This run uses the ASAP7 PDK with modified .lib files. The gates' delay, capacitance and power values were changed, so the results differ from those of the original ASAP7. The other PDK files (.lef, .gds, wire RC) are unchanged.

### config.mk
export PLATFORM = asap7
export DESIGN_NAME = mem_stage_flat
export DESIGN_NICKNAME = d
export VERILOG_FILES = /design/src/rtl/mem_stage_if.sv /design/src/rtl/mem_stage.sv /design/src/flat_wrapper.sv
export SDC_FILE = /design/constraint.sdc
export NUM_CORES = 1
export LEC_CHECK = 0
export ABC_AREA = 1
export CAP_MARGIN = 40
export CORE_MARGIN = 3
export CORE_UTILIZATION = 50
export CORNER = TC
export CTS_CLUSTER_SIZE = 16
export DETAILED_ROUTE_END_ITERATION = 12
export DONT_BUFFER_PORTS = 1
export PLACE_DENSITY = 0.68
export SYNTH_ARGS = -nofsm -noshare
export SYNTH_HDL_FRONTEND = slang
export SYNTH_SLANG_ARGS = --single-unit
export TC_NLDM_LIB_FILES = /design/modified/asap7sc7p5t_AO_RVT_TT_nldm_211120.lib /design/modified/asap7sc7p5t_INVBUF_RVT_TT_nldm_220122.lib /design/modified/asap7sc7p5t_OA_RVT_TT_nldm_211120.lib /design/modified/asap7sc7p5t_SIMPLE_RVT_TT_nldm_211120.lib /design/modified/asap7sc7p5t_SEQ_RVT_TT_nldm_220123.lib
export TNS_END_PERCENT = 20
### constraint.sdc
# times in ps, capacitances in fF
create_clock -name clk -period 425 [get_ports clk]
set_clock_uncertainty 20 [all_clocks]
set_input_delay 21.25 -clock clk [delete_from_list [all_inputs] [get_ports clk]]
set_output_delay 21.25 -clock clk [all_outputs]
set_load 1 [all_outputs]
### src/rtl/mem_stage_if.sv
// Pipeline/memory bundle for the MEM stage: EX/MEM input, data-memory port, MEM/WB output.
// The slave modport is the stage itself; master is the surrounding pipeline/memory side.
// No storage here; pure signal grouping.
interface mem_stage_if #(
    parameter int TAG_W = 6,
    parameter int XLEN  = 32
);
    logic             in_valid;
    logic             in_ready;
    logic             in_is_load;
    logic             in_is_store;
    logic [2:0]       in_funct3;
    logic [XLEN-1:0]  in_addr;
    logic [XLEN-1:0]  in_wdata;
    logic [XLEN-1:0]  in_alu_result;
    logic [TAG_W-1:0] in_tag;
    logic             in_rd_we;

    logic             mem_req;
    logic             mem_we;
    logic [XLEN-1:0]  mem_addr;
    logic [XLEN-1:0]  mem_wdata;
    logic [3:0]       mem_be;
    logic             mem_gnt;
    logic             mem_rvalid;
    logic [XLEN-1:0]  mem_rdata;

    logic             out_valid;
    logic             out_ready;
    logic [XLEN-1:0]  out_data;
    logic [TAG_W-1:0] out_tag;
    logic             out_rd_we;
    logic             out_exc;

    modport slave (
        input  in_valid, in_is_load, in_is_store, in_funct3, in_addr, in_wdata,
               in_alu_result, in_tag, in_rd_we,
        output in_ready,
        output mem_req, mem_we, mem_addr, mem_wdata, mem_be,
        input  mem_gnt, mem_rvalid, mem_rdata,
        output out_valid, out_data, out_tag, out_rd_we, out_exc,
        input  out_ready
    );

    modport master (
        output in_valid, in_is_load, in_is_store, in_funct3, in_addr, in_wdata,
               in_alu_result, in_tag, in_rd_we,
        input  in_ready,
        input  mem_req, mem_we, mem_addr, mem_wdata, mem_be,
        output mem_gnt, mem_rvalid, mem_rdata,
        input  out_valid, out_data, out_tag, out_rd_we, out_exc,
        output out_ready
    );
endinterface

### src/rtl/mem_stage.sv
// MEM stage: one op in flight; ALU pass-through, byte/half/word loads and stores via req/gnt/rvalid.
// Latency: ALU 1 cycle in_valid->out_valid, load 2 cycles with zero-wait memory; in_ready only in IDLE.
// Backpressure: result held stable in HOLD until out_ready. MEM_MISALIGN_TRAP_EN enables misalign traps.
module mem_stage #(
    parameter int TAG_W = 6,
    parameter int XLEN  = 32
) (
    input logic      clk,
    input logic      rst,
    mem_stage_if.slave bus
);
    typedef enum logic [1:0] {IDLE, REQ, WAIT, HOLD} state_t;

    state_t           state;
    state_t           state_nxt;
    logic             is_store_q;
    logic [2:0]       funct3_q;
    logic [XLEN-1:0]  addr_q;
    logic [XLEN-1:0]  wdata_q;
    logic [TAG_W-1:0] tag_q;
    logic             rd_we_q;
    logic [XLEN-1:0]  data_q;
    logic             exc_q;

    logic             accept;
    logic             is_mem_op;
    logic             trap_hit;
    logic             load_done;
    logic [XLEN-1:0]  shifted;
    logic [XLEN-1:0]  load_data;
    logic [3:0]       be_w;
    logic [XLEN-1:0]  wdata_rep;

    assign accept    = (state == IDLE) && bus.in_valid;
    assign is_mem_op = bus.in_is_load || bus.in_is_store;

`ifdef MEM_MISALIGN_TRAP_EN
    // Halfword at odd address or word off a word boundary never reaches memory.
    assign trap_hit = is_mem_op &&
                      (((bus.in_funct3[1:0] == 2'b01) && bus.in_addr[0]) ||
                       ((bus.in_funct3[1:0] == 2'b10) && (bus.in_addr[1:0] != 2'b00)));
`else
    assign trap_hit = 1'b0;
`endif

    // REQ only ever holds loads or stores, so "not a store" means load here.
    assign load_done = ((state == REQ) && bus.mem_gnt && !is_store_q && bus.mem_rvalid) ||
                       ((state == WAIT) && bus.mem_rvalid);

    // State register.
    always_ff @(posedge clk or posedge rst) begin
        if (rst) state <= IDLE;
        else     state <= state_nxt;
    end

    // Next-state: gnt only matters in REQ, rvalid only in REQ (same-cycle) and WAIT.
    always_comb begin
        state_nxt = state;
        case (state)
            IDLE: if (bus.in_valid) begin
                if (trap_hit)       state_nxt = HOLD;
                else if (is_mem_op) state_nxt = REQ;
                else                state_nxt = HOLD;
            end
            REQ: if (bus.mem_gnt) begin
                if (is_store_q || bus.mem_rvalid) state_nxt = HOLD;
                else                              state_nxt = WAIT;
            end
            WAIT: if (bus.mem_rvalid) state_nxt = HOLD;
            HOLD: if (bus.out_ready)  state_nxt = IDLE;
            default: state_nxt = IDLE;
        endcase
    end

    // Operand capture on accept and load-result capture on return data.
    always_ff @(posedge clk or posedge rst) begin
        if (rst) begin
            is_store_q <= 1'b0;
            funct3_q   <= 3'b000;
            addr_q     <= '0;
            wdata_q    <= '0;
            tag_q      <= '0;
            rd_we_q    <= 1'b0;
            data_q     <= '0;
            exc_q      <= 1'b0;
        end else begin
            if (accept) begin
                is_store_q <= bus.in_is_store && !bus.in_is_load;
                funct3_q   <= bus.in_funct3;
                addr_q     <= bus.in_addr;
                wdata_q    <= bus.in_wdata;
                tag_q      <= bus.in_tag;
                rd_we_q    <= bus.in_rd_we;
                data_q     <= trap_hit ? bus.in_addr : bus.in_alu_result;
                exc_q      <= trap_hit;
            end
            if (load_done) data_q <= load_data;
        end
    end

    // Bring the addressed lane down to bit 0, then extend by width/sign code.
    assign shifted = bus.mem_rdata >> {addr_q[1:0], 3'b000};

    // Load extraction; misaligned halfwords without trapping just lose the upper lane.
    always_comb begin
        load_data = bus.mem_rdata;
        case (funct3_q)
            3'b000:  load_data = {{(XLEN-8){shifted[7]}},   shifted[7:0]};
            3'b001:  load_data = {{(XLEN-16){shifted[15]}}, shifted[15:0]};
            3'b100:  load_data = {{(XLEN-8){1'b0}},         shifted[7:0]};
            3'b101:  load_data = {{(XLEN-16){1'b0}},        shifted[15:0]};
            default: load_data = bus.mem_rdata;
        endcase
    end

    // Byte enables and lane-replicated store data; shifts truncate to the 4-bit word.
    always_comb begin
        be_w      = 4'b1111;
        wdata_rep = wdata_q;
        case (funct3_q[1:0])
            2'b00: begin
                be_w      = 4'b0001 << addr_q[1:0];
                wdata_rep = {(XLEN/8){wdata_q[7:0]}};
            end
            2'b01: begin
                be_w      = 4'b0011 << addr_q[1:0];
                wdata_rep = {(XLEN/16){wdata_q[15:0]}};
            end
            default: begin
                be_w      = 4'b1111;
                wdata_rep = wdata_q;
            end
        endcase
    end

    assign bus.in_ready  = (state == IDLE);
    assign bus.mem_req   = (state == REQ);
    assign bus.mem_we    = (state == REQ) && is_store_q;
    assign bus.mem_be    = (state == REQ) ? be_w : 4'b0000;
    assign bus.mem_addr  = {addr_q[XLEN-1:2], 2'b00};
    assign bus.mem_wdata = wdata_rep;

    assign bus.out_valid = (state == HOLD);
    assign bus.out_data  = data_q;
    assign bus.out_tag   = tag_q;
    assign bus.out_rd_we = rd_we_q && !is_store_q && !exc_q;
`ifdef MEM_MISALIGN_TRAP_EN
    assign bus.out_exc   = exc_q;
`else
    assign bus.out_exc   = 1'b0;
`endif
endmodule

### src/flat_wrapper.sv
// flat-port wrapper written by rule: the top's interface ports become plain ports
module mem_stage_flat 
#(
    parameter int TAG_W = 6,
    parameter int XLEN  = 32
)
  (clk, rst, bus_in_valid, bus_in_is_load, bus_in_is_store, bus_in_funct3, bus_in_addr, bus_in_wdata, bus_in_alu_result, bus_in_tag, bus_in_rd_we, bus_in_ready, bus_mem_req, bus_mem_we, bus_mem_addr, bus_mem_wdata, bus_mem_be, bus_mem_gnt, bus_mem_rvalid, bus_mem_rdata, bus_out_valid, bus_out_data, bus_out_tag, bus_out_rd_we, bus_out_exc, bus_out_ready);
  mem_stage_if #(.TAG_W(TAG_W), .XLEN(XLEN)) bus_i ();
  input logic clk;
  input logic rst;
  input wire logic [$bits(bus_i.in_valid)-1:0] bus_in_valid;
  input wire logic [$bits(bus_i.in_is_load)-1:0] bus_in_is_load;
  input wire logic [$bits(bus_i.in_is_store)-1:0] bus_in_is_store;
  input wire logic [$bits(bus_i.in_funct3)-1:0] bus_in_funct3;
  input wire logic [$bits(bus_i.in_addr)-1:0] bus_in_addr;
  input wire logic [$bits(bus_i.in_wdata)-1:0] bus_in_wdata;
  input wire logic [$bits(bus_i.in_alu_result)-1:0] bus_in_alu_result;
  input wire logic [$bits(bus_i.in_tag)-1:0] bus_in_tag;
  input wire logic [$bits(bus_i.in_rd_we)-1:0] bus_in_rd_we;
  output wire logic [$bits(bus_i.in_ready)-1:0] bus_in_ready;
  output wire logic [$bits(bus_i.mem_req)-1:0] bus_mem_req;
  output wire logic [$bits(bus_i.mem_we)-1:0] bus_mem_we;
  output wire logic [$bits(bus_i.mem_addr)-1:0] bus_mem_addr;
  output wire logic [$bits(bus_i.mem_wdata)-1:0] bus_mem_wdata;
  output wire logic [$bits(bus_i.mem_be)-1:0] bus_mem_be;
  input wire logic [$bits(bus_i.mem_gnt)-1:0] bus_mem_gnt;
  input wire logic [$bits(bus_i.mem_rvalid)-1:0] bus_mem_rvalid;
  input wire logic [$bits(bus_i.mem_rdata)-1:0] bus_mem_rdata;
  output wire logic [$bits(bus_i.out_valid)-1:0] bus_out_valid;
  output wire logic [$bits(bus_i.out_data)-1:0] bus_out_data;
  output wire logic [$bits(bus_i.out_tag)-1:0] bus_out_tag;
  output wire logic [$bits(bus_i.out_rd_we)-1:0] bus_out_rd_we;
  output wire logic [$bits(bus_i.out_exc)-1:0] bus_out_exc;
  input wire logic [$bits(bus_i.out_ready)-1:0] bus_out_ready;
  assign bus_i.in_valid = bus_in_valid;
  assign bus_i.in_is_load = bus_in_is_load;
  assign bus_i.in_is_store = bus_in_is_store;
  assign bus_i.in_funct3 = bus_in_funct3;
  assign bus_i.in_addr = bus_in_addr;
  assign bus_i.in_wdata = bus_in_wdata;
  assign bus_i.in_alu_result = bus_in_alu_result;
  assign bus_i.in_tag = bus_in_tag;
  assign bus_i.in_rd_we = bus_in_rd_we;
  assign bus_in_ready = bus_i.in_ready;
  assign bus_mem_req = bus_i.mem_req;
  assign bus_mem_we = bus_i.mem_we;
  assign bus_mem_addr = bus_i.mem_addr;
  assign bus_mem_wdata = bus_i.mem_wdata;
  assign bus_mem_be = bus_i.mem_be;
  assign bus_i.mem_gnt = bus_mem_gnt;
  assign bus_i.mem_rvalid = bus_mem_rvalid;
  assign bus_i.mem_rdata = bus_mem_rdata;
  assign bus_out_valid = bus_i.out_valid;
  assign bus_out_data = bus_i.out_data;
  assign bus_out_tag = bus_i.out_tag;
  assign bus_out_rd_we = bus_i.out_rd_we;
  assign bus_out_exc = bus_i.out_exc;
  assign bus_i.out_ready = bus_out_ready;
  mem_stage #(.TAG_W(TAG_W), .XLEN(XLEN)) u_core (.clk(clk), .rst(rst), .bus(bus_i));
endmodule
### asap7_excerpts/config.mk
# Excerpt of asap7/config.mk
# A value set with ?= is a default, which the design's own settings replace.
export DONT_USE_CELLS          = *x1p*_ASAP7* *xp*_ASAP7*
export DONT_USE_CELLS          += SDF* ICG*
export IO_PLACER_H             ?= M4
export IO_PLACER_V             ?= M5
export MIN_ROUTING_LAYER       ?= M2
export MIN_CLK_ROUTING_LAYER   ?= M4
export MAX_ROUTING_LAYER       ?= M7
### asap7_excerpts/tech.lef
# Excerpt of asap7/lef/asap7_tech_1x_201209.lef
LAYER M2
  TYPE ROUTING ;
  DIRECTION HORIZONTAL ;
  WIDTH 0.018 ;
  PITCH 0.045 0.036 ;
END M2
LAYER M3
  TYPE ROUTING ;
  DIRECTION VERTICAL ;
  PITCH 0.036 ;
  WIDTH 0.018 ;
END M3
LAYER M4
  TYPE ROUTING ;
  DIRECTION HORIZONTAL ;
  PITCH 0.048 ;
  WIDTH 0.024 ;
END M4
LAYER M5
  TYPE ROUTING ;
  DIRECTION VERTICAL ;
  PITCH 0.048 ;
  WIDTH 0.024 ;
END M5
LAYER M6
  TYPE ROUTING ;
  DIRECTION HORIZONTAL ;
  PITCH 0.064 ;
  WIDTH 0.032 ;
END M6
LAYER M7
  TYPE ROUTING ;
  DIRECTION VERTICAL ;
  PITCH 0.064 ;
  WIDTH 0.032 ;
  TYPE ROUTING ;
  DIRECTION VERTICAL ;
END M7
# Excerpt of asap7/lef/asap7sc7p5t_28_R_1x_220121a.lef
SITE asap7sc7p5t
  CLASS CORE ;
  SIZE 0.054 BY 0.270 ;
END asap7sc7p5t
### asap7_excerpts/setRC.tcl
# Excerpt of asap7/setRC.tcl
# Resistance in kohm and capacitance in fF, per um of wire. Final timing uses extracted values instead.
set_layer_rc -layer M2 -resistance 4.62311E-02 -capacitance 1.84542E-01
set_layer_rc -layer M3 -resistance 3.63251E-02 -capacitance 1.53955E-01
set_layer_rc -layer M4 -resistance 2.03083E-02 -capacitance 1.89434E-01
set_layer_rc -layer M5 -resistance 1.93005E-02 -capacitance 1.71593E-01
set_layer_rc -layer M6 -resistance 1.18619E-02 -capacitance 1.76146E-01
set_layer_rc -layer M7 -resistance 1.25311E-02 -capacitance 1.47030E-01
set_wire_rc -signal -resistance 3.23151E-02 -capacitance 1.73323E-01
set_wire_rc -clock -resistance 5.13971E-02 -capacitance 1.44549E-01
### asap7_excerpts/modified/cells.lib
/* Modified .lib (not the original ASAP7 values) */
/* An excerpt, not the whole library; the values are the modified ones that the flow read. It holds,
   for a selection of cell families, the type with the most total area after synthesis of the first
   run. Some cells of the worst setup path after synthesis of the first run are included. Delay
   tables are given for some arcs of that path, cut to the rows and columns near its slews and
   loads. Where several tables fit an arc's edges, the slowest sets its delay; tables that set no
   delay on this path are left out. Further tables are examples, with their first few index points
   only. Units and nominal conditions, the same in each file, are given once. Other cells,
   attributes and tables are omitted. */
/* /design/modified/asap7sc7p5t_AO_RVT_TT_nldm_211120.lib (modified) */
library (asap7sc7p5t_AO_RVT_TT_nldm_211120) {
  delay_model : table_lookup;
  capacitive_load_unit (1,ff);
  leakage_power_unit : "1pW";
  time_unit : "1ps";
  voltage_unit : "1V";
  nom_voltage : 0.7;
  lu_table_template (delay_template_7x7_x1) {
    variable_1 : input_net_transition;
    variable_2 : total_output_net_capacitance;
  }
  cell (AO21x1_ASAP7_75t_R) {
    area : 0.08748;
    leakage_power () {
      value : 219.613;
    }
    pin (Y) {
      direction : output;
      function : "(A1 * A2) + (B)";
      timing () {
        related_pin : "A1";
        timing_sense : positive_unate;
        timing_type : combinational;
        cell_rise (delay_template_7x7_x1) {
          index_1 ("5, 10");
          index_2 ("0.72, 1.44");
          values ( \
            "23.055, 27.5802", \
            "24.587, 29.1099" \
          );
        }
      }
    }
    pin (A1) {
      direction : input;
      capacitance : 0.478181;
    }
    pin (A2) {
      direction : input;
      capacitance : 0.490217;
    }
    pin (B) {
      direction : input;
      capacitance : 0.490834;
    }
  }
}
/* /design/modified/asap7sc7p5t_INVBUF_RVT_TT_nldm_220122.lib (modified) */
library (asap7sc7p5t_INVBUF_RVT_TT_nldm_211120) {
  lu_table_template (delay_template_7x7_x1) {
    variable_1 : input_net_transition;
    variable_2 : total_output_net_capacitance;
  }
  cell (BUFx2_ASAP7_75t_R) {
    area : 0.0729;
    leakage_power () {
      value : 214.189;
    }
    pin (Y) {
      direction : output;
      function : "A";
      timing () {
        related_pin : "A";
        timing_sense : positive_unate;
        timing_type : combinational;
        cell_rise (delay_template_7x7_x1) {
          index_1 ("20, 40");
          index_2 ("2.88, 5.76, 11.52");
          values ( \
            "33.6798, 41.6263, 56.8127", \
            "40.9728, 49.0022, 64.2535" \
          );
        }
      }
    }
    pin (A) {
      direction : input;
      capacitance : 0.496879;
    }
  }
  cell (INVx1_ASAP7_75t_R) {
    area : 0.04374;
    leakage_power () {
      value : 113.061;
    }
    pin (Y) {
      direction : output;
      function : "!A";
    }
    pin (A) {
      direction : input;
      capacitance : 0.595131;
    }
  }
  cell (INVx2_ASAP7_75t_R) {
    area : 0.05832;
    pin (Y) {
      direction : output;
      function : "!A";
      timing () {
        related_pin : "A";
        timing_sense : negative_unate;
        timing_type : combinational;
        cell_rise (delay_template_7x7_x1) {
          index_1 ("40, 80");
          index_2 ("1.44, 2.88, 5.76");
          values ( \
            "16.8019, 22.6944, 31.4267", \
            "22.6281, 30.7841, 43.0533" \
          );
        }
      }
    }
    pin (A) {
      direction : input;
      capacitance : 1.1451;
    }
  }
}
/* /design/modified/asap7sc7p5t_OA_RVT_TT_nldm_211120.lib (modified) */
library (asap7sc7p5t_OA_RVT_TT_nldm_211120) {
  lu_table_template (delay_template_7x7_x1) {
    variable_1 : input_net_transition;
    variable_2 : total_output_net_capacitance;
  }
  power_lut_template (power_template_7x7_x1) {
    variable_1 : input_transition_time;
    variable_2 : total_output_net_capacitance;
  }
  cell (OAI21x1_ASAP7_75t_R) {
    area : 0.11664;
    leakage_power () {
      value : 152.693;
    }
    pin (Y) {
      direction : output;
      function : "(!A1 * !A2) + (!B)";
      timing () {
        related_pin : "B";
        timing_sense : negative_unate;
        timing_type : combinational;
        when : "(!A1 * A2)";
        cell_rise (delay_template_7x7_x1) {
          index_1 ("10, 20, 40");
          index_2 ("0.72, 1.44");
          values ( \
            "7.37445, 8.94861", \
            "9.75859, 11.9082", \
            "12.9812, 16.0437" \
          );
        }
      }
      internal_power () {
        related_pin : "B";
        when : "(!A1 * A2)";
        rise_power (power_template_7x7_x1) {
          index_1 ("5, 10, 20");
          index_2 ("0.72, 1.44");
          values ( \
            "0.21081, 0.213074", \
            "0.204669, 0.20877", \
            "0.202001, 0.203199" \
          );
        }
      }
    }
    pin (A1) {
      direction : input;
      capacitance : 1.01228;
    }
    pin (A2) {
      direction : input;
      capacitance : 0.866772;
    }
    pin (B) {
      direction : input;
      capacitance : 1.13813;
    }
  }
}
/* /design/modified/asap7sc7p5t_SIMPLE_RVT_TT_nldm_211120.lib (modified) */
library (asap7sc7p5t_SIMPLE_RVT_TT_nldm_211120) {
  lu_table_template (delay_template_7x7_x1) {
    variable_1 : input_net_transition;
    variable_2 : total_output_net_capacitance;
  }
  power_lut_template (power_template_7x7_x1) {
    variable_1 : input_transition_time;
    variable_2 : total_output_net_capacitance;
  }
  cell (AND3x1_ASAP7_75t_R) {
    area : 0.08748;
    leakage_power () {
      value : 122.927;
    }
    pin (Y) {
      direction : output;
      function : "(A * B * C)";
      timing () {
        related_pin : "A";
        timing_sense : positive_unate;
        timing_type : combinational;
        cell_rise (delay_template_7x7_x1) {
          index_1 ("5, 10, 20");
          index_2 ("0.72, 1.44");
          values ( \
            "28.9122, 33.905", \
            "30.6227, 35.6779", \
            "34.4059, 39.3158" \
          );
        }
      }
    }
    pin (A) {
      direction : input;
      capacitance : 0.583857;
    }
    pin (B) {
      direction : input;
      capacitance : 0.547485;
    }
    pin (C) {
      direction : input;
      capacitance : 0.546767;
    }
  }
  cell (NAND2x1_ASAP7_75t_R) {
    area : 0.08748;
    leakage_power () {
      value : 137.766;
    }
    pin (Y) {
      direction : output;
      function : "(!A) + (!B)";
      timing () {
        related_pin : "B";
        timing_sense : negative_unate;
        timing_type : combinational;
        cell_fall (delay_template_7x7_x1) {
          index_1 ("40, 80, 160");
          index_2 ("0.72, 1.44");
          values ( \
            "15.6135, 20.448", \
            "19.3371, 25.8794", \
            "23.3169, 32.2109" \
          );
        }
      }
    }
    pin (A) {
      direction : input;
      capacitance : 0.70303;
    }
    pin (B) {
      direction : input;
      capacitance : 0.703135;
    }
  }
  cell (NOR2x1_ASAP7_75t_R) {
    area : 0.08748;
    leakage_power () {
      value : 151.816;
    }
    pin (Y) {
      direction : output;
      function : "(!A * !B)";
      timing () {
        related_pin : "A";
        timing_sense : negative_unate;
        timing_type : combinational;
        cell_rise (delay_template_7x7_x1) {
          index_1 ("5, 10");
          index_2 ("0.72, 1.44");
          values ( \
            "8.9263, 11.6247", \
            "10.3724, 13.0921" \
          );
        }
      }
      internal_power () {
        related_pin : "B";
        rise_power (power_template_7x7_x1) {
          index_1 ("5, 10, 20");
          index_2 ("0.72, 1.44");
          values ( \
            "0.202992, 0.20697", \
            "0.196556, 0.202678", \
            "0.192138, 0.1954" \
          );
        }
      }
    }
    pin (A) {
      direction : input;
      capacitance : 1.0314;
    }
    pin (B) {
      direction : input;
      capacitance : 1.0477;
    }
  }
  cell (OR3x1_ASAP7_75t_R) {
    area : 0.08748;
    leakage_power () {
      value : 192.634;
    }
    pin (Y) {
      direction : output;
      function : "(A) + (B) + (C)";
      timing () {
        related_pin : "A";
        timing_sense : positive_unate;
        timing_type : combinational;
        cell_rise (delay_template_7x7_x1) {
          index_1 ("5, 10, 20");
          index_2 ("0.72, 1.44");
          values ( \
            "13.3047, 16.365", \
            "14.9804, 18.0349", \
            "17.8554, 20.9173" \
          );
        }
      }
    }
    pin (A) {
      direction : input;
      capacitance : 0.479122;
    }
    pin (B) {
      direction : input;
      capacitance : 0.44798;
    }
    pin (C) {
      direction : input;
      capacitance : 0.448212;
    }
  }
  cell (TIEHIx1_ASAP7_75t_R) {
    area : 0.04374;
    leakage_power () {
      value : 1.14865;
    }
    pin (H) {
      direction : output;
      function : "1";
    }
  }
}
/* /design/modified/asap7sc7p5t_SEQ_RVT_TT_nldm_220123.lib (modified) */
library (asap7sc7p5t_SEQ_RVT_TT_nldm_220123) {
  lu_table_template (delay_template_7x7) {
    variable_1 : input_net_transition;
    variable_2 : total_output_net_capacitance;
  }
  power_lut_template (passive_power_template_7x1) {
    variable_1 : input_transition_time;
  }
  cell (DFFASRHQNx1_ASAP7_75t_R) {
    area : 0.37908;
    leakage_power () {
      value : 450.146;
    }
    pin (QN) {
      direction : output;
      function : "IQN";
      timing () {
        related_pin : "CLK";
        timing_sense : non_unate;
        timing_type : rising_edge;
        cell_fall (delay_template_7x7) {
          index_1 ("5, 10");
          index_2 ("1.44, 2.88, 5.76");
          values ( \
            "69.7596, 80.6593, 96.7744", \
            "71.8295, 82.7345, 98.8494" \
          );
        }
      }
    }
    pin (CLK) {
      direction : input;
      capacitance : 0.462899;
      internal_power () {
        when : "(!D * !RESETN * !SETN * !QN)";
        rise_power (passive_power_template_7x1) {
          index_1 ("5, 10");
          values ( \
            "0.267014, 0.264108" \
          );
        }
      }
    }
    pin (D) {
      direction : input;
      capacitance : 0.561679;
    }
    pin (RESETN) {
      direction : input;
      capacitance : 0.73979;
    }
    pin (SETN) {
      direction : input;
      capacitance : 1.07945;
    }
    ff (IQN,IQNN) {
      clear : "!SETN";
      clocked_on : "CLK";
      next_state : "!D";
      preset : "!RESETN";
    }
  }
}
Results with the modified .lib:
## Cells and area after synthesis of the first run, for the excerpt's cell types

Instances and area:

| cell type | number | area (µm²) |
|---|---|---|
| DFFASRHQNx1 | 109 | 41.320 |
| OAI21x1 | 100 | 11.664 |
| NOR2x1 | 91 | 7.961 |
| INVx1 | 175 | 7.654 |
| AO21x1 | 83 | 7.261 |
| BUFx2 | 89 | 6.488 |
| NAND2x1 | 71 | 6.211 |
| AND3x1 | 58 | 5.074 |
| OR3x1 | 8 | 0.700 |
| INVx2 | 5 | 0.292 |
| TIEHIx1 | 1 | 0.044 |
| other types (15) | 84 | 10.089 |
| all cells | 874 | 104.757 |

## Cell delays on the worst setup path before layout of the first run

OpenSTA, ideal clock, no wires.

- Kind: register to register
- Clock arrival at the launching flip-flop: 0.0 ps

Arc by arc:

| cell type | arc | edge in and out | slew at the input (ps) | load capacitance (fF) | arc delay (ps) | output arrival (ps) |
|---|---|---|---|---|---|---|
| DFFASRHQNx1 | CLK -> QN | rise -> fall | 0.0 | 5.68 | 94.3 | 94.3 |
| NAND2x2 | A -> Y | fall -> rise | 67.1 | 3.59 | 40.8 | 135.1 |
| INVx2 | A -> Y | rise -> fall | 43.6 | 3.68 | 22.4 | 157.4 |
| NAND2x1 | B -> Y | fall -> rise | 24.9 | 3.13 | 30.8 | 188.2 |
| NAND2x2 | A -> Y | rise -> fall | 43.2 | 7.96 | 30.8 | 219.0 |
| INVx2 | A -> Y | fall -> rise | 40.5 | 1.78 | 18.3 | 237.3 |
| BUFx2 | A -> Y | rise -> rise | 20.6 | 7.02 | 45.2 | 282.5 |
| NAND2x1 | B -> Y | rise -> fall | 45.4 | 1.14 | 19.1 | 301.5 |
| OAI21x1 | B -> Y | fall -> rise | 22.5 | 0.56 | 9.7 | 311.2 |

- Data arrival time: 311.2 ps
- Data required time: 377.9 ps
- Path slack: 66.7 ps

Results with the modified .lib:
==> results of run 1 <==
-- placed cells by master (no fill, tap or decap), drive strengths merged, types with 11 or more instances in the layout --
| cell | instances |
|---|---|
| AO21 | 83 |
| OAI22 | 11 |
| TIEHI | 109 |
| OAI21 | 100 |
| BUF | 482 |
| OA21 | 27 |
| NOR2 | 92 |
| DFFASRHQN | 109 |
| INV | 184 |
| NAND2 | 76 |
| AND3 | 58 |
-- cell families after synthesis --
logic type,count (synthesis)
buf+inv,282
simple gates,242
compound gates,239
flops,109
other cells,2
-- metrics by stage --
step / cell area, µm² / hold slack (ps)
2_1_floorplan: 110 / 7.73
3_3_place_gp: 107 / 8.14
3_5_place_dp: 107 / 8.70
4_1_cts: 124 / -90.6
5_1_grt: 143 / -75.3
6_report: 143 / -69.3
-- worst max path at each step --
stage                            start                      end  slack [ps]  depth (start not counted)
floorplan                          rst         u_core.addr_q[0]          59                          1
global placement       u_core.state[1]  u_core.bus.out_data[18]          38                          7
detailed placement     u_core.state[0]  u_core.bus.out_data[19]          29                          8
CTS                 u_core.funct3_q[0]        bus_mem_wdata[30]         0.4                          4
global route          u_core.addr_q[0]            bus_mem_be[2]          -7                          5
finish                 u_core.state[0]  u_core.bus.out_data[23]          10                         10
-- cell type report --
cell class	instances	area, µm²	share of cell area
clock buffer	10	0.991	0.00695
clock inverter	6	1.30	0.00910
inverter	181	8.05	0.0564
multi-input combinational	481	47.7	0.335
sequential	109	41.3	0.290
tap	104	3.03	0.0213
tie	112	4.90	0.0343
timing repair buffer	472	35.3	0.248
-- flip-flops by register name, summed over array words and instances (netlist names) --
signal,flops
u_core.is_store_q,1
u_core.bus.out_tag,6
u_core.addr_q,32
u_core.state,2
u_core.funct3_q,3
u_core.bus.out_data,32
u_core.wdata_q,32
u_core.rd_we_q,1
-- where the power goes --
| group | internal, µW | switching (µW) | total, µW | leakage, µW |
|---|---|---|---|---|
| registers | 505 | 67.9 | 573 | 0.0297 |
| logic | 457 | 679 | 1140 | 0.130 |
| clock network | 48.8 | 117 | 166 | 0.00400 |
-- metal layers --
| metal | vias up | GRT usage |
|---|---|---|
| M7 | - | 0 |
| M2 | 4863 | 0.146 |
| M1 | 3554 | - |
| M5 | 0 | 0.0557 |
| M6 | 0 | 0 |
| M3 | 770 | 0.152 |
| M4 | 180 | 0.0719 |
-- critical path, stage by stage, from the launching register on --
cell,delay [ps]
DFFASRHQNx1,114
INVx2,26
NAND2x2,26
OAI21x1,21
NAND2x2,24
BUFx6f,51
OAI21x1,19
BUFx2,30
INVx1,9
BUFx2,26
OAI21x1,13
-- what timing repair did --
| item | in CTS | in global routing |
|---|---|---|
| pin swaps | 1 | 0 |
| endpoints found under the hold margin | 173 | 109 |
| setup buffers | 0 | 2 |
| hold buffers | 205 | 248 |
| endpoints found under the setup margin | 2 | 13 |
==> impl_metrics.ini, run 1 <==
[min_path]
min_path_type = in2reg
hold_path_depth = 3
hold_path_end = u_core.bus.out_data[6]
hp-start = bus_mem_rdata[6]

[die]
dieHeight_um = 20.5
start_util = 0.517
die_w_um = 20.5
ios = 258
core_area_um2 = 202
rows = 52
die_area_um2 = 419

[logic_synthesis]
synthTopCellsByArea = DFFASRHQNx1 39%, OAI21x1 11%, NOR2x1 7.6%
yosysMostFrequentCell = INVx1
synth_fa_ha_area_frac = 0
yosysWarnings = 1
ys_seq_area_frac = 0.394
synth-xor-area-share = 0
yosys.area_share.simple = 0.210
postSynthCellCount = 874
ys_seq_elements = 109
synth-async-reset-ratio = 1.00
synth_common_cells = 175 x INVx1, 109 x DFFASRHQNx1, 100 x OAI21x1
synth_compound_area_frac = 0.245
synth_comb_area_leader = compound AO/OA/AOI/OAI gates
synth_cell_types = 26
synth_ff_type = DFFASRHQNx1
syn_area_um2 = 105
synth_top_area_frac = 0.394
synth_top_cell_by_area = DFFASRHQNx1
syn_avg_cell_area_um2 = 0.120

[timing]
clock.fmax_mhz = 2410
setup_slack_ps = 9.76
hold_violations = 74
fin_crit_sh = 0.977
tightest_slew_ps = 223
setup_viol = 0
finalSetupTns_ps = 0
drv_slew = 0
rsz0062_at_grt = true
relSlewSlack = 0.302
whs_ps = -69.3
min_period_ps = 415

[setup_path]
cp_data_required_time_ps = 476
start_kind = register
cp_max_fo = 29
ff2ff_setup_slack_ps = 10
reg2reg_from = u_core.state[0]
r2r_cells = 10
cp.arrival_ps = 466
r2r_end = u_core.bus.out_data[23]
critPathKind = reg2reg
end_kind = register

[route]
drt_iter0_drc = 249
ant_nets = 0
dr.pass1.iters = 4
wl_per_cell_um = 2.31
wl_m2_um = 920
vias = 9367
wl_m4_um = 597
drt-vias-per-instance = 6.35
wl_um = 3400
highest_layer = M5
drc_errors = 0
wl_m3_um = 1550

[cells_and_area]
drive_gt1_frac = 0.387
instances_no_fill = 1475
num-nets-final = 1512
final_util = 0.705
antennaDiodeCount = 0
syn_to_final_growth_pct = 36.2
fillers = 971

[power_and_ir_drop]
power_uw = 1870
p_leak_uw = 0.164
p_per_area_nw_per_um2 = 13100
ir_worst_vdd_mv = 4.08

[status]
violations = hold timing
status = finished with violations

[global_route]
grt_pass1_vias = 7507
grt_use_total = 0.0854
grt_pass1_wl_um = 4390
grt_max_degree = 63
gr-total-overflow = 0

[job]
max-cap-violations = 0

[placed_design]
dp.cells = 1004
post-place-ws_ps = 29.1
dp_hpwl_um = 2310
io_buffers = 0
gp_congestion = 0.564

[clock_network]
tritoncts = done
path_clk_slew_ps = 47
htree_levels = 3
cts_sinks = 109
clk_path_buf_depth = 2
clock_latency_ps = 93
cts_buffers = 9
root_buffer = BUFx4
(Power assumes the default switching activity.)
==> run 2, diff against run 1 <==
--- a/config.mk
+++ b/config.mk
@@ -13,9 +13,9 @@
 export CTS_CLUSTER_SIZE = 16
 export DETAILED_ROUTE_END_ITERATION = 12
 export DONT_BUFFER_PORTS = 1
-export PLACE_DENSITY = 0.68
+export PLACE_DENSITY = 0.7
 export SYNTH_ARGS = -nofsm -noshare
 export SYNTH_HDL_FRONTEND = slang
 export SYNTH_SLANG_ARGS = --single-unit
 export TC_NLDM_LIB_FILES = /design/modified/asap7sc7p5t_AO_RVT_TT_nldm_211120.lib /design/modified/asap7sc7p5t_INVBUF_RVT_TT_nldm_220122.lib /design/modified/asap7sc7p5t_OA_RVT_TT_nldm_211120.lib /design/modified/asap7sc7p5t_SIMPLE_RVT_TT_nldm_211120.lib /design/modified/asap7sc7p5t_SEQ_RVT_TT_nldm_220123.lib
-export TNS_END_PERCENT = 20
+export TNS_END_PERCENT = 30
==> constraint.sdc (replaced) <==
# times in ps, capacitances in fF
create_clock -name clk -period 340 [get_ports clk]
set_clock_uncertainty 20 [all_clocks]
set_input_delay 17 -clock clk [delete_from_list [all_inputs] [get_ports clk]]
set_output_delay 17 -clock clk [all_outputs]
set_load 1 [all_outputs]
Results with the modified .lib:
==> run 2 against run 1 <==
The flow finishes with violations (hold timing, setup timing). Global-route usage grew 0.41 points. Cell area grew 5.7%. Worst setup slack got worse by 37 ps. Total power rose by 25%. Flip-flop and latch count did not move. Largest cell class unchanged. Highest routed layer unchanged.
==> impl_metrics.ini, run 2 (same netlist as run 1, synthesis figures left out) <==
[setup_path]
critPathKind = reg2out
cp_max_fo = 6
cp_data_required_time_ps = 303
crit_buf_inv = 3
critical_path.top_delay_family = flip-flops
cp.arrival_ps = 331
critPathMaxStageDelay_ps = 91
start_kind = register
crit_path_top_delay_cell = DFFASRHQNx1
path_cells = INVx3, BUFx6f, NOR2x2, BUFx6f, AO221x1
worst_path_most_repeated_cell = BUFx6f
end_kind = primary output

[clock_network]
path_clk_slew_ps = 44
tritoncts = done
cts_sinks = 109
htree_levels = 3
root_buffer = BUFx4
clk_path_buf_depth = 2
clock_latency_ps = 93
cts_buffers = 9

[timing]
clock.fmax_mhz = 2720
tightest_slew_ps = 202
rsz0062_at_grt = true
fin_crit_sh = 1.08
hold_violations = 90
whs_ps = -48.6
relSlewSlack = 0.370
setup_viol = 52
min_period_ps = 368
drv_slew = 0
setup_slack_ps = -27.6

[cells_and_area]
instances_no_fill = 1540
num-nets-final = 1577
syn_to_final_growth_pct = 44.0
final_cell_area_um2 = 151
drive_gt1_frac = 0.424
final_common_cell = BUFx2
antennaDiodeCount = 0
final_cell_mix = 470 x BUFx2, 171 x INVx1, 109 x DFFASRHQNx1, 109 x TIEHIx1, 100 x OAI21x1

[placed_design]
post_dp_cell_area_um2 = 109
dp.cells = 1020
dp_hpwl_um = 2370
gp_congestion = 0.570
io_buffers = 0

[route]
drt_iter0_drc = 236
ant_nets = 0
wl_per_cell_um = 2.48
vias = 10155
wl_m4_um = 656
dr.pass1.iters = 4
wl_um = 3810
drc_errors = 0
drt-vias-per-instance = 6.59
wl_m2_um = 999
wl_m3_um = 1850

[power_and_ir_drop]
p_per_area_nw_per_um2 = 15600
p_leak_uw = 0.176
ir_worst_vdd_mv = 5.64

[die]
ios = 258
die_w_um = 20.5
dieHeight_um = 20.5
core_area_um2 = 202
die_area_um2 = 419
rows = 52
start_util = 0.517

[global_route]
grt_use_total = 0.0895
grt_max_degree = 62
grt_pass1_wl_um = 4640
grt_pass1_vias = 8044
gr-total-overflow = 0

[job]
max-cap-violations = 0

[status]
violations = hold timing, setup timing
status = finished with violations

[min_path]
min_path_type = in2reg
run 2: changes by cell type in the layout (fill, tap and decap cells not counted), sizes merged:
cell	delta
BUF	+64
CKINVDC	-1
INV	+1
NOR3	+1
run 2: worst paths after layout:
path,startpoint,to,slack (ps),cells after the start
min reg2reg,u_core.wdata_q[21],u_core.wdata_q[21],60,2
min,bus_mem_rdata[3],u_core.bus.out_data[3],-49,4
min in group asynchronous,rst,u_core.bus.out_tag[5],16,5
max reg2reg,u_core.funct3_q[1],u_core.bus.out_data[18],-9,9
max,u_core.funct3_q[1],bus_mem_wdata[28],-28,5
max in group asynchronous,rst,u_core.addr_q[16],137,6
run 2: cell type report:
cell class / instances / area (µm²)
inverter: 181 / 8.15
tap: 104 / 3.03
clock buffer: 10 / 1.04
fill: 899 / 51.6
clock inverter: 6 / 1.01
tie: 112 / 4.90
timing repair buffer: 536 / 42.6
multi-input combinational: 482 / 48.7
sequential: 109 / 41.3
run 2: what timing repair did:
action	4_1_cts	5_1_grt
pin swaps	11	12
hold buffers	213	258
setup buffers	16	10
endpoints found under the hold margin	218	109
gates cloned	5	3
endpoints found under the setup margin	64	94
run 2: power breakdown:
group / switching, µW / leakage [µW] / internal, µW
clock network: 143 / 0.00379 / 61.6
registers: 84.1 / 0.0297 / 632
logic: 880 / 0.143 / 550
total: 1110 / 0.176 / 1240
run 2: metrics by stage:
stage          total power [µW]  setup TNS [ps]  setup WS (ps)   util  hold WS, ps
5_1_grt                    2440           -1361          -44.0  0.745        -53.2
3_5_place_dp               1850            -142          -11.4  0.537         2.92
2_1_floorplan              1740           -1269          -18.3      -         3.48
4_1_cts                    2200            -639          -29.9  0.640        -83.4
6_report                   2350            -651          -27.6  0.745        -48.6
3_3_place_gp               1840           -53.2          -5.65  0.537         3.20
run 2: worst reg2reg max path: cells and delay by family, from the launching register on:
kind            cells  stage delay, ps
buf+inv             4             118
flops               1              88
compound gates      2              53
simple gates        3              49
run 2: routing by layer:
metal | part of all wire | track usage
M6 | 0 | 0
M4 | 0.17 | 0.0607
M2 | 0.26 | 0.166
M7 | 0 | 0
M3 | 0.48 | 0.166
M5 | 0.081 | 0.0505
==> run 3, diff against run 2 <==
--- a/config.mk
+++ b/config.mk
@@ -10,9 +10,11 @@
 export CORE_MARGIN = 3
 export CORE_UTILIZATION = 50
 export CORNER = TC
+export CTS_BUF_LIST = BUFx16f_ASAP7_75t_R
 export CTS_CLUSTER_SIZE = 16
 export DETAILED_ROUTE_END_ITERATION = 12
 export DONT_BUFFER_PORTS = 1
+export HOLD_SLACK_MARGIN = 3.0
 export PLACE_DENSITY = 0.7
 export SYNTH_ARGS = -nofsm -noshare
 export SYNTH_HDL_FRONTEND = slang
==> constraint.sdc (replaced) <==
# times in ps, capacitances in fF
create_clock -name clk -period 340 [get_ports clk]
set_clock_uncertainty 20 [all_clocks]
set_input_delay 85 -clock clk [delete_from_list [all_inputs] [get_ports clk]]
set_output_delay 85 -clock clk [all_outputs]
set_load 1 [all_outputs]
Results with the modified .lib:
==> run 3 against run 2 <==
The run ends with setup timing unresolved. Worst hold slack improved by 56 ps. Worst setup slack got worse by 24 ps. Register-to-register slack got worse by 17 ps. Core utilization fell by 15 points. Global-route usage fell by 0.73 points. Combinational power fell by 11%. Clock power rose by 71%. Fmax fell by 6.1%. Count of clock-buffer cells in the layout fell by 1. Non-clock buffer count fell by 444. Final cell count fell by 29%.
==> impl_metrics.ini, run 3 (same netlist as run 1, synthesis figures left out) <==
[cells_and_area]
final_util = 0.597
drive_gt1_frac = 0.170
syn_to_final_growth_pct = 15.4
antennaDiodeCount = 0
num-nets-final = 1134
fillers = 1138
instances_no_fill = 1097
final_common_cell = INVx1
final_cell_mix = 171 x INVx1, 109 x DFFASRHQNx1, 109 x TIEHIx1

[job]
max-cap-violations = 0

[timing]
relSlewSlack = 0.640
rsz0062_at_grt = true
setup_viol = 63
tightest_slew_ps = 115
whs_ps = 6.96
clock.fmax_mhz = 2550
drv_slew = 0
setup_slack_ps = -51.5
min_period_ps = 392
hold_violations = 0
fin_crit_sh = 1.15
finalSetupTns_ps = -1784

[status]
violations = setup timing
status = finished with violations

[setup_path]
end_kind = primary output
crit_buf_inv = 2
start_kind = register
critPathKind = reg2out
cp.arrival_ps = 287
crit_path_top_delay_cell = DFFASRHQNx1
path_cells = BUFx10, OA21x2, AO21x1, INVx1
cp_max_fo = 29
critical_path.top_delay_family = flip-flops
cp_data_required_time_ps = 235
critPathMaxStageDelay_ps = 86

[min_path]
min_path_type = in2reg

[clock_network]
cts_sinks = 109
htree_levels = 3
path_clk_slew_ps = 20
clock_latency_ps = 66
root_buffer = BUFx16f
tritoncts = done
clk_path_buf_depth = 2
cts_buffers = 9

[route]
drt-vias-per-instance = 6.97
wl_per_cell_um = 2.76
ant_nets = 0
dr.pass1.iters = 4
wl_m2_um = 854
wl_m3_um = 1230
vias = 7641
drt_iter0_drc = 247
wl_m4_um = 594
wl_um = 3020
drc_errors = 0

[power_and_ir_drop]
power.share.clock = 0.150
ir_worst_vdd_mv = 7.45
p_leak_uw = 0.135
pwr-share-seq = 0.305
pwr-share-comb = 0.545
p_int_uw = 1290
swShare = 0.450
p_per_area_nw_per_um2 = 19300
power_uw = 2340
power_switching_uw = 1050

[global_route]
grt_max_degree = 62
grt_use_total = 0.0822
grt_pass1_wl_um = 4180
grt_pass1_vias = 6986
gr-total-overflow = 0

[die]
die_area_um2 = 419
dieHeight_um = 20.5
core_area_um2 = 202
ios = 258
start_util = 0.517
die_w_um = 20.5
rows = 52

[placed_design]
dp.cells = 1029
dp_hpwl_um = 2380
gp_congestion = 0.582
io_buffers = 0
[run 3: cell types whose count changed in the layout (fill, tap and decap cells not counted), sizes merged]
| cell | previous run | this run |
|---|---|---|
| BUF | 546 | 101 |
| CKINVDC | 2 | 3 |
| INV | 185 | 187 |
| NOR3 | 6 | 5 |
[run 3: worst register-to-register path, stage delays in order, from the launching register on]
cell,delay [ps]
DFFASRHQNx1,90
BUFx3,42
INVx2,11
NAND2x2,11
OAI21x1,9
NAND2x2,22
BUFx3,35
BUFx3,27
BUFx8,40
OAI21x1,11
INVx1,13
OAI21x1,13
[run 3: what timing repair did]
item / 4_1_cts / 5_1_grt
resized for setup: 27 / 35
pin swaps: 1 / 3
hold buffers: 25 / 0
cloned: 2 / 7
endpoints found under the hold margin: 50 / 0
setup buffers: 3 / 15
endpoints found under the setup margin: 31 / 124
[run 3: path summary, 6_finish.rpt]
path                       slack, ps               start  cells after the start                      end
setup / recovery                 -52  u_core.funct3_q[1]                      4            bus_mem_be[2]
hold reg to reg                   61  u_core.wdata_q[17]                      2       u_core.wdata_q[17]
setup reg to reg                 -26     u_core.state[1]                     11  u_core.bus.out_data[29]
hold / removal                     7     bus_in_is_store                      3        u_core.is_store_q
min in group asynchronous         19                 rst                      2        u_core.addr_q[22]
max in group asynchronous        169                 rst                      3   u_core.bus.out_data[0]
[run 3: layout make-up]
cell class | count | area [µm²] | share of cell area
multi-input combinational | 481 | 48.5 | 0.401
timing repair buffer | 92 | 10.6 | 0.0877
clock buffer | 9 | 2.89 | 0.0239
tap | 104 | 3.03 | 0.0251
sequential | 109 | 41.3 | 0.342
timing repair inverter | 2 | 0.146 | 0.00121
inverter | 181 | 8.16 | 0.0676
tie | 112 | 4.90 | 0.0405
clock inverter | 7 | 1.36 | 0.0112
[run 3: power groups by stage]
stage | combinational, µW | clock [µW] | sequential, µW
3_5_place_dp | 1140 | 0 | 723
4_1_cts | 1200 | 354 | 714
3_3_place_gp | 1130 | 0 | 721
5_1_grt | 1360 | 366 | 721
6_report | 1270 | 351 | 713
2_1_floorplan | 1020 | 0 | 718
[run 3: per-layer routing]
metal  part of all wire  track usage
M2                 0.28        0.144
M3                 0.41        0.138
M6              0.00033            0
M7                    0            0
M5                 0.11       0.0567
M4                 0.20       0.0735
[run 3: per-stage QoR]
stage | cell area (µm²) | worst slack [ps]
after floorplan | 110 | -20.7
after global placement | 110 | 10.8
after detailed placement | 110 | 7.17
after CTS | 117 | -57.2
after global routing | 121 | -62.0
final | 121 | -51.5
